`src/rtl/tlk2711_mc_tx_cmd.sv`:
```
// rtl/tlk2711_mc_tx_cmd.sv - multi-channel TX DMA read command scheduler (round-robin, one command in flight)
// Optional watchdog on the in-flight command: define TLK2711_TX_CMD_TIMEOUT_EN.
module tlk2711_mc_tx_cmd #(
  parameter int ADDR_WIDTH     = 48,
  parameter int DLEN_WIDTH     = 16,
  parameter int CH_NUM         = 4,
  parameter int CH_WIDTH       = 2,
  parameter int TIMEOUT_CYCLES = 65535
) (
  input  logic                             clk,
  input  logic                             rst_n,
  input  logic                             i_soft_rst,
  input  logic [CH_NUM-1:0]                i_tx_start,
  input  logic [CH_NUM*ADDR_WIDTH-1:0]     i_tx_base_addr,
  input  logic [CH_NUM*16-1:0]             i_tx_packet_body,
  input  logic [CH_NUM*16-1:0]             i_tx_packet_tail,
  input  logic [CH_NUM*16-1:0]             i_tx_body_num,
  output logic                             o_rd_cmd_req,
  output logic [DLEN_WIDTH+ADDR_WIDTH-1:0] o_rd_cmd_data,
  output logic [CH_WIDTH-1:0]              o_rd_cmd_ch,
  input  logic                             i_rd_cmd_ack,
  input  logic                             i_dma_rd_last,
  output logic [CH_NUM-1:0]                o_ch_busy,
  output logic [CH_NUM-1:0]                o_ch_done,
  output logic [CH_NUM-1:0]                o_start_err,
  output logic                             o_timeout_irq
);

  typedef enum logic [1:0] {IDLE, ARB, REQ, WAIT_LAST} state_t;

  state_t                  state;
  logic [ADDR_WIDTH-1:0]   ctx_addr     [CH_NUM];
  logic [DLEN_WIDTH-1:0]   ctx_body     [CH_NUM];
  logic [DLEN_WIDTH-1:0]   ctx_tail     [CH_NUM];
  logic [15:0]             ctx_body_rem [CH_NUM];
  logic [CH_NUM-1:0]       ctx_tail_en;
  logic [CH_WIDTH-1:0]     last_ch;
  logic [DLEN_WIDTH-1:0]   cmd_len;
  logic [ADDR_WIDTH-1:0]   cmd_addr;
  logic [CH_WIDTH-1:0]     sel_ch;
  logic [CH_WIDTH-1:0]     rr_idx;
  logic                    sel_found;
  logic                    cur_final;

`ifdef TLK2711_TX_CMD_TIMEOUT_EN
  logic [31:0]             tmo_cnt;
`else
  assign o_timeout_irq = (TIMEOUT_CYCLES == 0) & 1'b0;
`endif

  assign o_rd_cmd_data = {cmd_len, cmd_addr};

  // The tail packet is the last one; otherwise the last body packet ends the job when no tail exists.
  assign cur_final = (ctx_body_rem[o_rd_cmd_ch] == 16'd0) ||
                     ((ctx_body_rem[o_rd_cmd_ch] == 16'd1) && !ctx_tail_en[o_rd_cmd_ch]);

  // Round-robin search starts one past the last served channel.
  always_comb begin
    sel_ch    = '0;
    sel_found = 1'b0;
    rr_idx    = '0;
    for (int i = 1; i <= CH_NUM; i++) begin
      rr_idx = CH_WIDTH'((int'(last_ch) + i) % CH_NUM);
      if (!sel_found && o_ch_busy[rr_idx]) begin
        sel_found = 1'b1;
        sel_ch    = rr_idx;
      end
    end
  end

  always_ff @(posedge clk or negedge rst_n) begin
    if (!rst_n) begin
      state        <= IDLE;
      last_ch      <= CH_WIDTH'(CH_NUM - 1);
      o_rd_cmd_ch  <= '0;
      o_rd_cmd_req <= 1'b0;
      cmd_len      <= '0;
      cmd_addr     <= '0;
      o_ch_busy    <= '0;
      o_ch_done    <= '0;
      o_start_err  <= '0;
      ctx_tail_en  <= '0;
      for (int k = 0; k < CH_NUM; k++) begin
        ctx_addr[k]     <= '0;
        ctx_body[k]     <= '0;
        ctx_tail[k]     <= '0;
        ctx_body_rem[k] <= '0;
      end
`ifdef TLK2711_TX_CMD_TIMEOUT_EN
      tmo_cnt       <= '0;
      o_timeout_irq <= 1'b0;
`endif
    end else if (i_soft_rst) begin
      state        <= IDLE;
      last_ch      <= CH_WIDTH'(CH_NUM - 1);
      o_rd_cmd_ch  <= '0;
      o_rd_cmd_req <= 1'b0;
      cmd_len      <= '0;
      cmd_addr     <= '0;
      o_ch_busy    <= '0;
      o_ch_done    <= '0;
      o_start_err  <= '0;
      ctx_tail_en  <= '0;
      for (int k = 0; k < CH_NUM; k++) begin
        ctx_addr[k]     <= '0;
        ctx_body[k]     <= '0;
        ctx_tail[k]     <= '0;
        ctx_body_rem[k] <= '0;
      end
`ifdef TLK2711_TX_CMD_TIMEOUT_EN
      tmo_cnt       <= '0;
      o_timeout_irq <= 1'b0;
`endif
    end else begin
      o_ch_done   <= '0;
      o_start_err <= '0;

      // A channel finishing this cycle still reads busy here, so its start is rejected.
      for (int k = 0; k < CH_NUM; k++) begin
        if (i_tx_start[k]) begin
          if (o_ch_busy[k]) begin
            o_start_err[k] <= 1'b1;
          end else if ((i_tx_body_num[k*16 +: 16] == 16'd0) &&
                       (i_tx_packet_tail[k*16 +: 16] == 16'd0)) begin
            o_ch_done[k] <= 1'b1;
          end else begin
            ctx_addr[k]     <= i_tx_base_addr[k*ADDR_WIDTH +: ADDR_WIDTH];
            ctx_body[k]     <= DLEN_WIDTH'(i_tx_packet_body[k*16 +: 16]);
            ctx_tail[k]     <= DLEN_WIDTH'(i_tx_packet_tail[k*16 +: 16]);
            ctx_body_rem[k] <= i_tx_body_num[k*16 +: 16];
            ctx_tail_en[k]  <= (i_tx_packet_tail[k*16 +: 16] != 16'd0);
            o_ch_busy[k]    <= 1'b1;
          end
        end
      end

      case (state)
        IDLE: begin
          if (|o_ch_busy) state <= ARB;
        end
        ARB: begin
          if (sel_found) begin
            o_rd_cmd_ch  <= sel_ch;
            last_ch      <= sel_ch;
            cmd_addr     <= ctx_addr[sel_ch];
            cmd_len      <= (ctx_body_rem[sel_ch] != 16'd0) ? ctx_body[sel_ch] : ctx_tail[sel_ch];
            o_rd_cmd_req <= 1'b1;
            state        <= REQ;
          end else begin
            state <= IDLE;
          end
        end
        REQ: begin
          if (i_rd_cmd_ack) begin
            o_rd_cmd_req <= 1'b0;
            state        <= WAIT_LAST;
          end
        end
        WAIT_LAST: begin
          if (i_dma_rd_last) begin
            ctx_addr[o_rd_cmd_ch] <= ctx_addr[o_rd_cmd_ch] + ADDR_WIDTH'(cmd_len);
            if (ctx_body_rem[o_rd_cmd_ch] != 16'd0)
              ctx_body_rem[o_rd_cmd_ch] <= ctx_body_rem[o_rd_cmd_ch] - 16'd1;
            else
              ctx_tail_en[o_rd_cmd_ch] <= 1'b0;
            if (cur_final) begin
              o_ch_busy[o_rd_cmd_ch] <= 1'b0;
              o_ch_done[o_rd_cmd_ch] <= 1'b1;
            end
            state <= IDLE;
          end
        end
        default: state <= IDLE;
      endcase

`ifdef TLK2711_TX_CMD_TIMEOUT_EN
      // Abort overrides whatever the command handshake did this cycle.
      o_timeout_irq <= 1'b0;
      if (state == REQ || state == WAIT_LAST) begin
        if (tmo_cnt == 32'(TIMEOUT_CYCLES - 1)) begin
          tmo_cnt                <= '0;
          o_timeout_irq          <= 1'b1;
          o_ch_busy[o_rd_cmd_ch] <= 1'b0;
          o_ch_done[o_rd_cmd_ch] <= 1'b0;
          o_rd_cmd_req           <= 1'b0;
          state                  <= IDLE;
        end else begin
          tmo_cnt <= tmo_cnt + 32'd1;
        end
      end else begin
        tmo_cnt <= '0;
      end
`endif
    end
  end

endmodule
```
`config.mk`:
```
export PLATFORM = asap7
export DESIGN_NAME = tlk2711_mc_tx_cmd
export DESIGN_NICKNAME = d
export VERILOG_FILES = /design/src/rtl/tlk2711_mc_tx_cmd.sv
export SDC_FILE = /design/constraint.sdc
export NUM_CORES = 1
export LEC_CHECK = 0
export BUFFER_PORTS_ARGS = -buffer_cell BUFx2_ASAP7_75t_R
export CAP_MARGIN = 20
export CORE_MARGIN = 1.2
export CORE_UTILIZATION = 28
export CORNER = WC
export DETAILED_ROUTE_END_ITERATION = 8
export PLACE_DENSITY_LB_ADDON = 0.05
export SLEW_MARGIN = 15
export SYNTH_ARGS = -nofsm -noshare
export SYNTH_HDL_FRONTEND = slang
export SYNTH_SLANG_ARGS = --single-unit
```
`constraint.sdc`:
```
# times in ps, capacitances in fF
create_clock -name clk -period 2050 [get_ports clk]
set_input_delay 205 -clock clk [delete_from_list [all_inputs] [get_ports clk]]
set_output_delay 205 -clock clk [all_outputs]
set_load 0.5 [all_outputs]
```
After elaboration in Yosys (flattened, before gate mapping). Index checks and enable logic that the tools add are counted. Widths: inputs -> output; s select.

Flip-flop bits (word level): 471. Latch bits: 0. Memory bits (writable): 0. Memory bits (read-only): 0. Bits of input ports: 393. Output and inout bits: 80. Word-level logic and storage cells: 308. Memories: 0.

Add/sub/neg operators: 6. Multipliers: 0. Div/mod/pow operators: 0. Magnitude comparators: 9. Equal/unequal tests: 16. Shift operators: 0. Muxes and demuxes: 199. Bitwise operators: 6. Reductions and logical operators: 46.

Operator list (number): $mux 48 (24); $mux 16 (53); $mux 192 (3); $mux 64 (6); $bmux 48 s2 (2); $bwmux 192 (1); $logic_not 16->1 (9); $bmux 16 s2 (4); $demux 48 s2 (1); $reduce_bool 16->1 (6); $mux 1 (69); $bwmux 64 (1); $mux 4 (13); $add 48x16->48 (1); $demux 16 s2 (1); $mux 2 (13); $reduce_and 3->1 (6); $eq 16x1->1 const B (1); $ne 2x2->1 const B (8); $sub 16x1->16 const B (1); $lt 2x3->1 const B (5); $ne 3x3->1 const B (4); $reduce_bool 2->1 (6); $bmux 1 s2 (5); 21 further kinds (39).

Logic depth before layout (Yosys ltp). Gate-level depths: netlist (run 1).

Word-level depth: 22. Gate-level depth with buffers: 20. Mapped depth without buffers: 15.

Least setup slack after synthesis (run 1). No wires, ideal clock.

Path type: register to register. From: register o_rd_cmd_ch[1]. To: register ctx_addr[121] in the netlist's numbering. Library setup time: 33.3 ps. Arrival time: 902.9 ps. Required time: 2016.7 ps. Slack: 1113.9 ps. Cell stages (with the launch flop): 20. Path buffers: 5. Period minus slack after synthesis: 936.1 ps. Path through: DFFASRHQNx1 -> BUFx6f -> BUFx6f -> BUFx3 -> OA211x2 -> OAI21x1 -> INVx1 -> FAx1 -> INVx1 -> AND2x2 -> AO32x1 -> OA33x2 -> AND5x1 -> OR2x2 -> AO21x1 -> AO32x1 -> BUFx3 -> INVx1 -> AO32x1 -> BUFx2.

Longest elaborated chain between the ends: 9. Elaborated cells between the ends (all ways): 14. Classes of those cells: 1 x add/sub; 2 x order compare; 9 x mux; 1 x bitwise; 1 x reduce/logical.

RTL lines: from (decl) (line 20) `output logic [CH_WIDTH-1:0] o_rd_cmd_ch,`; from (signal assigned) (line 143) `o_rd_cmd_ch <= sel_ch;`; $not 2->3 (implied by the code) (*) (line 161) `ctx_addr[o_rd_cmd_ch] <= ctx_addr[o_rd_cmd_ch] + ADDR_WIDTH'(cmd_len);`; $bmux 48 s2 (tied with other cells) (line 161); $mux 48 (implied by the code) / $logic_and 1x1->1 (equally long branches) (line 161); $mux 48 (implied by the code) (line 161); $add 48x16->48 / $demux 48 s2 (equally long branches) (line 161); $bwmux 192 (*) (line 161); $mux 192 (*) (line 160) `if (i_dma_rd_last) begin`; $mux 192 (*) (line 137) `case (state)`; $mux 192 (*) (line 93) `end else if (i_soft_rst) begin`; to (signal, indexed assignment) (line 127) `ctx_addr[k] <= i_tx_base_addr[k*ADDR_WIDTH +: ADDR_WIDTH];`; to (signal, indexed assignment) (line 161); to (decl) (line 32) `logic [ADDR_WIDTH-1:0] ctx_addr [CH_NUM];`.

Mark *: on every way between the ends. The rest lies on a longest branch, timed or not. The select of a mux whose other input is x is not followed. A chain may end at the register's enable or synchronous reset.

Worst setup path after layout (run 1).
From: register o_rd_cmd_ch[0]. To: register ctx_addr[173] in the netlist's numbering.

The elaborated chain is that of the path after synthesis.

==> results of run 1 <==
[cell usage in the layout, fill, tap and decap left out, drive strengths merged, types with 104 or more instances in the layout]
cell	count
OA211	360
AO32	176
AND2	257
BUF	598
AND3	128
NAND2	310
AO21	378
DFFASRHQN	471
OR2	104
NOR2	134
INV	411
TIEHI	471
[worst max-delay path, stage by stage, from the launching register on]
cell and delay (ps):
DFFASRHQNx1 107, INVx4 53, BUFx2 89, BUFx2 98
OA211x2 92, AO21x1 69, AND2x2 56, AND2x2 40
AO21x1 38, AO211x2 42, AND2x2 38, BUFx2 89
NAND2x1 99, AO33x2 65
[flip-flops by register name, indices dropped and copies added, names as in the netlist]
signal,cells
o_start_err,4
o_rd_cmd_ch,2
ctx_addr,192
cmd_addr,48
o_ch_done,4
ctx_tail_en,4
last_ch,2
o_ch_busy,4
ctx_tail,64
state,2
ctx_body_rem,64
o_rd_cmd_req,1
cmd_len,16
ctx_body,64
[report_power, final]
part | internal (mW) | switching [mW] | total [mW] | leakage [nW]
clock network | 0.111 | 0.0913 | 0.203 | 312
logic | 0.106 | 0.124 | 0.234 | 4010
registers | 0.170 | 0.0159 | 0.187 | 968
[area by class of cell]
| type | count | area [µm²] | area share (%) |
|---|---|---|---|
| multi-input cells | 2453 | 252.8 | 47.03 |
| flip-flops and latches | 471 | 178.5 | 33.21 |
| repair buffers | 545 | 41.71 | 7.759 |
| tie cells | 472 | 20.65 | 3.840 |
| inverters | 399 | 17.57 | 3.268 |
| clock buffers | 53 | 13.65 | 2.538 |
| well taps | 383 | 11.17 | 2.077 |
| clock inverters | 13 | 1.502 | 0.2793 |
[stage by stage]
step	utilization (%)	setup slack [ps]	instance area (µm²)	hold slack, ps
floorplan	-	1114	505.7	80.60
global placement	30.38	1026	521.8	83.69
detailed placement	30.38	1018	521.8	84.56
CTS	31.26	1012	537.0	65.88
global route	31.30	976.7	537.6	64.63
finish	31.30	995.8	537.6	75.57
[logic make-up (layout without fill, tap and decap cells)]
family                   count (synthesis)  after routing
XOR/XNOR                                40             40
AND/OR/NAND/NOR                       1174           1174
flip-flops                             471            471
other                                    2            472
adder cells (fa/ha/maj)                  9              9
AO/OA/AOI/OAI                         1230           1230
buffers and inverters                  879           1010
[worst min path at each step]
stage / from / end / slack, ps / cells after the start
after floorplan: cmd_addr[10]$_DFFE_PN0P_ / cmd_addr[10]$_DFFE_PN0P_ / 81 / 1
after global placement: cmd_addr[28]$_DFFE_PN0P_ / cmd_addr[28]$_DFFE_PN0P_ / 84 / 1
after detailed placement: cmd_addr[14]$_DFFE_PN0P_ / cmd_addr[14]$_DFFE_PN0P_ / 85 / 1
after CTS: rst_n / ctx_addr[117]$_DFF_PN0_ / 66 / 1
after global routing: rst_n / cmd_addr[21]$_DFFE_PN0P_ / 65 / 1
final: rst_n / cmd_addr[21]$_DFFE_PN0P_ / 76 / 1
[routing by layer]
layer	routed length, µm	part of all wire, %	track usage, %
M2	8179	41	27.93
M6	1	0.0050	0
M5	533	2.7	2.041
M3	9706	49	24.19
M4	1468	7.4	2.686
M7	0	0	0
==> metrics.txt, run 1 <==
share of cells above drive strength 1 35.16%; setup TNS 0 ps; sequential share of the synthesized area 36.80%; Peak VDD IR 481.4 µV; Root Buffer BUFx8; drt wl/cell 4.153 µm; Setup crit start o_rd_cmd_ch[0]$_DFFE_PN0P_; ranking of synthesized cells by area DFFASRHQNx1, OA211x2, AO21x1, BUFx2, NAND2x1; XOR/XNOR Fraction of Synth Area 1.322%; Final Cycle Share 51.42%; top-count cell post-synth DFFASRHQNx1; Worst R2R Path Depth 13; Area growth, synth to finish 10.81%; initial detailed-routing violation count 899; overflow left after global routing 0; largest family of logic cells by synthesized area compound AO/OA/AOI/OAI gates; top achievable clock speed 0.9486 GHz; overall power 0.6232 mW; num rows 153; Slew Viols, Final 0; post-synth top area cell DFFASRHQNx1; DRC Markers 0; Avg Vias per Cell 8.707; post-synthesis compound-gate area fraction 28.53%; worst clock skew 14.47 ps; Die X 44.03 µm; Worst-Margin Slew 270.6 ps; outcome finished, final reports clean; Max Cap Viol 0; vias in the first global route 34.99k; Post-Syn Instances 3,805; synth cell count leaders DFFASRHQNx1, BUFx2, INVx1; Die Ht 44.03 µm; Antenna Cells 0; nets 4,772; core area 1718 µm²; min-delay worst type in -> async; Worst Setup EP ctx_addr[173]$_DFF_PN0_; final hold vios 0; final WL 19.89 mm; clk buf depth 3; CTS tree built; HPWL after DPL 13.81 mm; Final min period 1054 ps; Placed Cells 4,718; Overall Global Routing Usage 11.70%; crit path DAT 1161 ps; crit-path max FO 33; H-Tree Level Count 2; number of fillers in the final layout 8,704; maximum number of pins on one net before global-route repair 87; Yosys cell types 48; synthesized area 485.2 µm²; io pins 473; DRT Pass-1 Iters 5; Crit Reg-Reg Endpoint ctx_addr[173]$_DFF_PN0_; adder-cell share of the synthesized area 0.2584%; FF-to-FF Start o_rd_cmd_ch[0]$_DFFE_PN0P_; CTS Hold Bufs 0; register clock-pin slew on the reported worst setup and hold paths 22 ps; crit path launch type register; PostCTS Resize Cnt 0; syn avg cell area 0.1275 µm²; Die ar. 1938 µm²; final non-filler cell total 4,789; power density over the cells 1159 nW/µm²; static leakage 5285 nW; CP endpoint kind register; Critical Path RT 2157 ps; Simple-Gate Fraction of Synth Area 22.00%; Yosys top cell area share 36.80%; RD Place Congestion 0.5724; Top FF cell, synth DFFASRHQNx1; YS warnings 1; Reg2Reg Setup Slack 996 ps; Slew headroom 15.43%; ANT nets after route 0; async set-reset flop share out of synthesis 100.0%; total vias in the final route 41.70k; clk sinks 471; first-pass GRT wire length 26.65 mm; Post-CTS Setup Repair Bufs 0; synthesized flop and latch total 471; Initial Util 28.25%; CP Class reg -> reg; RSZ-0062 raised after global routing no; clock buffer count from CTS 36; final setup vio count 0; Worst-Skew Late Latency 143 ps; port buffer count 471
Power figures use the tool's default switching activity.
==> inputs of run 2 (changes only) <==
--- a/config.mk
+++ b/config.mk
@@ -5,6 +5,7 @@
 export SDC_FILE = /design/constraint.sdc
 export NUM_CORES = 1
 export LEC_CHECK = 0
+export ABC_AREA = 1
 export BUFFER_PORTS_ARGS = -buffer_cell BUFx2_ASAP7_75t_R
 export CAP_MARGIN = 20
 export CORE_MARGIN = 1.2
==> constraint.sdc (replaced) <==
# times in ps, capacitances in fF
create_clock -name clk -period 1030 [get_ports clk]
set_input_delay 103 -clock clk [delete_from_list [all_inputs] [get_ports clk]]
set_output_delay 103 -clock clk [all_outputs]
set_load 0.5 [all_outputs]
==> metrics.txt, run 2 <==
Critical Path RT 1126 ps; Antenna Cells 0; clk buf depth 3; CP Class reg -> reg; final hold vios 0; Final Cycle Share 88.27%; Top FF cell, synth DFFASRHQNx1; top-count cell post-synth AO21x1; clk sinks 471; wl on M2 7.811 mm; commonest non-fill, non-tap cell in the layout BUFx2; overflow left after global routing 0; XOR/XNOR Fraction of Synth Area 1.511%; total vias in the final route 40.44k; Largest register FFs 192; port buffer count 471; async set-reset flop share out of synthesis 100.0%; synthesized flop and latch total 471; register clock-pin slew on the reported worst setup and hold paths 25 ps; Hold Worst Slack 14.15 ps; Die ar. 1953 µm²; min-delay worst type in -> reg; Root Buffer BUFx8; num rows 154; synth cell count leaders AO21x1, INVx1, DFFASRHQNx1; static leakage 5525 nW; worst clock skew 17.55 ps; Post-Syn Instances 3,890; post-synthesis compound-gate area fraction 30.16%; Initial Util 28.18%; Die Ht 44.20 µm; initial detailed-routing violation count 631; adder-cell share of the synthesized area 0.04173%; share of cells above drive strength 1 24.50%; Final min period 909.2 ps; CTS tree built; clock buffer count from CTS 35; M3 WL 9.482 mm; Placed Cells 5,001; maximum number of pins on one net before global-route repair 69; power density over the cells 3723 nW/µm²; post-synth top area cell DFFASRHQNx1; PostCTS Resize Cnt 0; Die X 44.20 µm; top achievable clock speed 1.100 GHz; RD Place Congestion 0.5693; crit-path max FO 19; Core Util, Final 32.71%; ANT nets after route 0; Slew headroom 15.64%; Slew Viols, Final 0; DRC Markers 0; YS warnings 1; largest family of logic cells by synthesized area compound AO/OA/AOI/OAI gates; ranking of synthesized cells by area DFFASRHQNx1, AO21x1, NAND2x1, AOI21x1, NOR2x1; HPWL after DPL 13.71 mm; drt wl/cell 3.663 µm; sequential share of the synthesized area 36.50%; DRT Pass-1 Iters 4; final WL 19.16 mm; synthesized area 489.1 µm²; Worst-Margin Slew 270.0 ps; Avg Vias per Cell 7.733; crit path launch type register; nets 5,216; RSZ-0062 raised after global routing no; Final Cell Area 567.7 µm²; setup TNS 0 ps; Yosys top cell area share 36.50%; vias in the first global route 35.77k; Yosys cell types 47; H-Tree Level Count 2; Peak VDD IR 2296 µV; Area growth, synth to finish 16.06%; crit path DAT 1005 ps; Overall Global Routing Usage 11.40%; Max Cap Viol 0; syn avg cell area 0.1257 µm²; first-pass GRT wire length 26.14 mm; core area 1736 µm²; CTS Hold Bufs 160; CP endpoint kind register; most flop-heavy register ctx_addr; Simple-Gate Fraction of Synth Area 22.13%; M4 WL post-DR 1.281 mm; commonest non-fill, non-tap cells in the layout BUFx2, AO21x1, INVx1; Post-CTS Setup Repair Bufs 0; io pins 473; placed cell area 540.6 µm²; pre-CTS setup slack 140.4 ps; post-route setup slack 120.8 ps; Worst-Skew Late Latency 144 ps; final non-filler cell total 5,230; overall power 2.113 mW; final setup vio count 0; outcome finished, final reports clean
==> run 2: changes by cell type after synthesis, sizes merged, moves of 131 or more <==
cell | previous run | this run
AOI21 | 58 | 252
INV | 399 | 530
BUF | 480 | 300
NOR2 | 134 | 321
OA211 | 360 | 47
NAND2 | 310 | 453
AO21 | 378 | 546
AO32 | 176 | 36
==> run 2: worst paths after layout <==
path	to	slack (ps)	from	cells past startpoint
max	ctx_body_rem[47]$_DFF_PN0_	121	o_rd_cmd_ch[0]$_DFFE_PN0P_	16
min	ctx_addr[56]$_DFF_PN0_	14	i_tx_base_addr[104]	3
max reg2reg	ctx_body_rem[47]$_DFF_PN0_	121	o_rd_cmd_ch[0]$_DFFE_PN0P_	16
min reg2reg	cmd_addr[23]$_DFFE_PN0P_	83	cmd_addr[23]$_DFFE_PN0P_	1
max in group asynchronous	cmd_addr[4]$_DFFE_PN0P_	691	rst_n	5
min in group asynchronous	cmd_addr[21]$_DFFE_PN0P_	24	rst_n	3
==> run 2: cell type report <==
class,instances,area [µm²]
clock buffers,50,13.05
clock inverters,9,1.108
fillers,9007,1168
inverters,530,23.90
multi-input cells,2587,263.4
flip-flops and latches,471,178.5
well taps,386,11.26
tie cells,472,20.65
repair buffers,725,55.84
==> run 2: critical path, cell delays in order (launching register included) <==
cell         delay (ps)
DFFASRHQNx1         143
INVx3                32
BUFx2                81
NOR2x1               34
OAI21x1              26
NAND2x2              44
NOR2x1               50
AND2x4               50
NAND2x1              25
INVx2                17
NAND2x2              24
INVx2                23
NAND2x2              53
NAND2x2              68
INVx1                91
AOI211x1             45
NOR3x1               26
==> run 2: cell families (layout without fill, tap and decap cells) <==
logic type | Yosys count | count (layout)
compound gates | 1359 | 1359
simple gates | 1181 | 1181
buf+inv | 830 | 1314
flops | 471 | 471
xor+xnor | 46 | 46
other cells | 2 | 472
fa+ha+maj | 1 | 1
==> run 2: per-layer routing <==
layer / GRT usage, % / up-vias
M1: - / 14310
M3: 23.95 / 1933
M7: 0 / -
M5: 2.136 / 2
M6: 0 / 2
M4: 2.643 / 353
M2: 26.57 / 23840
==> run 2: power breakdown <==
part	internal (mW)	total (mW)	switching, mW
Combinational	0.490	1.30	0.806
Sequential	0.379	0.426	0.0453
Clock	0.211	0.387	0.176
==> inputs of run 3 (changes only) <==
--- a/config.mk
+++ b/config.mk
@@ -12,7 +12,6 @@
 export CORE_UTILIZATION = 28
 export CORNER = WC
 export DETAILED_ROUTE_END_ITERATION = 8
-export PLACE_DENSITY_LB_ADDON = 0.05
 export SLEW_MARGIN = 15
 export SYNTH_ARGS = -nofsm -noshare
 export SYNTH_HDL_FRONTEND = slang
==> constraint.sdc (replaced) <==
# times in ps, capacitances in fF
create_clock -name clk -period 770 [get_ports clk]
set_input_delay 38.5 -clock clk [delete_from_list [all_inputs] [get_ports clk]]
set_output_delay 38.5 -clock clk [all_outputs]
set_load 0.5 [all_outputs]
==> metrics.txt, run 3 (synthesis results as in run 2) <==
clock buffer count from CTS 30; crit path DAT 878 ps; commonest non-fill, non-tap cells in the layout BUFx2, AO21x1, INVx1; commonest non-fill, non-tap cell in the layout BUFx2; final setup vio count 0; Overall Global Routing Usage 11.11%; Root Buffer BUFx8; Largest register FFs 192; Worst-Skew Late Latency 159 ps; static leakage 7058 nW; overflow left after global routing 0; final WL 19.16 mm; initial detailed-routing violation count 934; Core Util, Final 37.95%; nets 6,442; final hold vios 0; core area 1736 µm²; share of cells above drive strength 1 40.00%; clk buf depth 3; Slew Viols, Final 0; Area growth, synth to finish 34.65%; Peak VDD IR 3400 µV; io pins 473; H-Tree Level Count 1; Initial Util 28.18%; Avg Vias per Cell 7.355; maximum number of pins on one net before global-route repair 79; vias in the first global route 41.24k; top achievable clock speed 1.305 GHz; CP Class reg -> reg; Final Cycle Share 99.52%; crit path launch type register; Die X 44.20 µm; HPWL after DPL 13.62 mm; num rows 154; port buffer count 471; DRC Markers 0; Worst-Margin Slew 286.1 ps; min-delay worst type in -> reg; final non-filler cell total 6,458; drt wl/cell 2.966 µm; ANT nets after route 0; combinational power share 64.2%; Critical Path RT 882 ps; switching part of the total 48.25%; register clock-pin slew on the reported worst setup and hold paths 26 ps; Antenna Cells 0; Max Cap Viol 0; worst clock skew 20.17 ps; clk sinks 471; first-pass GRT wire length 26.44 mm; DRT Pass-1 Iters 5; Slew headroom 10.59%; Die Ht 44.20 µm; number of fillers in the final layout 8,397; CTS tree built; RD Place Congestion 0.6031; power density over the cells 4422 nW/µm²; crit-path max FO 12; CP endpoint kind register; Final min period 766.3 ps; setup TNS 0 ps; outcome finished, final reports clean; clock share of power 16.3%; Placed Cells 5,163; most flop-heavy register ctx_addr; Int Pwr 1.500 mW; RSZ-0062 raised after global routing yes; Die ar. 1953 µm²; Psw 1.405 mW; Sequential Power Share 19.5%; total vias in the final route 47.50k
==> run 3: changes by cell type in the layout (fill, tap and decap cells not counted), moves of 3 or more <==
cell	change
BUFx6f	+30
BUFx8	-6
NOR2x2	+3
NAND2x2	+5
BUFx3	+27
NAND2x1	-5
BUFx16f	-5
BUFx2	+1183
NOR2x1	-3
BUFx5	-11
INVx5	+6
==> run 3: timing repair <==
action / CTS / global route
hold endpoints to repair: 450 / 156
hold buffers: 1046 / 172
setup endpoints to repair: 0 / 97
setup buffers: 0 / 20
==> run 3: stage by stage <==
step	cell area [µm²]	hold WS (ps)	worst slack (ps)	power, mW
after detailed placement	554.4	70.16	17.05	2.321
after global placement	554.4	70.48	23.21	2.312
after floorplan	509.7	-4.342	28.47	1.940
after CTS	643.6	-35.47	9.388	2.873
final	658.7	1.387	3.681	2.912
after global routing	658.7	0.2832	-5.921	3.008
==> run 3: layout make-up <==
cell class / instances / area (µm²) / area share, %
flip-flops and latches: 471 / 178.5 / 27.11
inverters: 530 / 23.94 / 3.635
clock buffers: 37 / 10.51 / 1.596
clock inverters: 19 / 2.289 / 0.3475
multi-input cells: 2587 / 264.0 / 40.09
repair buffers: 1956 / 147.4 / 22.38
tie cells: 472 / 20.65 / 3.134
well taps: 386 / 11.26 / 1.709
==> run 3: worst paths after layout <==
| check | cells after the start | startpoint | slack [ps] | endpoint |
|---|---|---|---|---|
| worst max-delay path | 16 | o_rd_cmd_ch[1]$_DFFE_PN0P_ | 4 | ctx_addr[32]$_DFF_PN0_ |
| worst min-delay path | 6 | i_tx_base_addr[163] | 1 | ctx_addr[19]$_DFF_PN0_ |
| worst max register to register | 16 | o_rd_cmd_ch[1]$_DFFE_PN0P_ | 4 | ctx_addr[32]$_DFF_PN0_ |
| worst min register to register | 1 | cmd_addr[11]$_DFFE_PN0P_ | 84 | cmd_addr[11]$_DFFE_PN0P_ |
| max in group asynchronous | 5 | rst_n | 633 | ctx_addr[135]$_DFF_PN0_ |
| min in group asynchronous | 5 | rst_n | 14 | ctx_addr[29]$_DFF_PN0_ |
==> run 3: power groups by stage <==
| stage | combinational [mW] | sequential (mW) | clock (mW) |
|---|---|---|---|
| detailed placement | 1.74 | 0.577 | 0 |
| CTS | 1.83 | 0.568 | 0.473 |
| global placement | 1.74 | 0.576 | 0 |
| finish | 1.87 | 0.569 | 0.475 |
| global route | 1.94 | 0.572 | 0.492 |
| floorplan | 1.38 | 0.560 | 0 |
==> run 3: per-layer routing <==
layer,global-route usage [%],wire (µm)
M2,25.47,6296
M3,22.70,9373
M4,3.576,2801
M5,2.335,663
M6,0.07224,21
M7,0,0
==> run 3: critical path: stages, from the launching register on <==
cell	delay (ps)
DFFASRHQNx1	129
BUFx3	50
NOR2x2	26
BUFx6f	47
BUFx6f	43
AOI22x1	23
OA211x2	71
NOR2x1	27
AND2x2	41
INVx1	15
NOR2x1	34
INVx2	19
AOI21x1	49
INVx1	30
AOI21x1	29
XOR2x2	59
AOI21x1	22
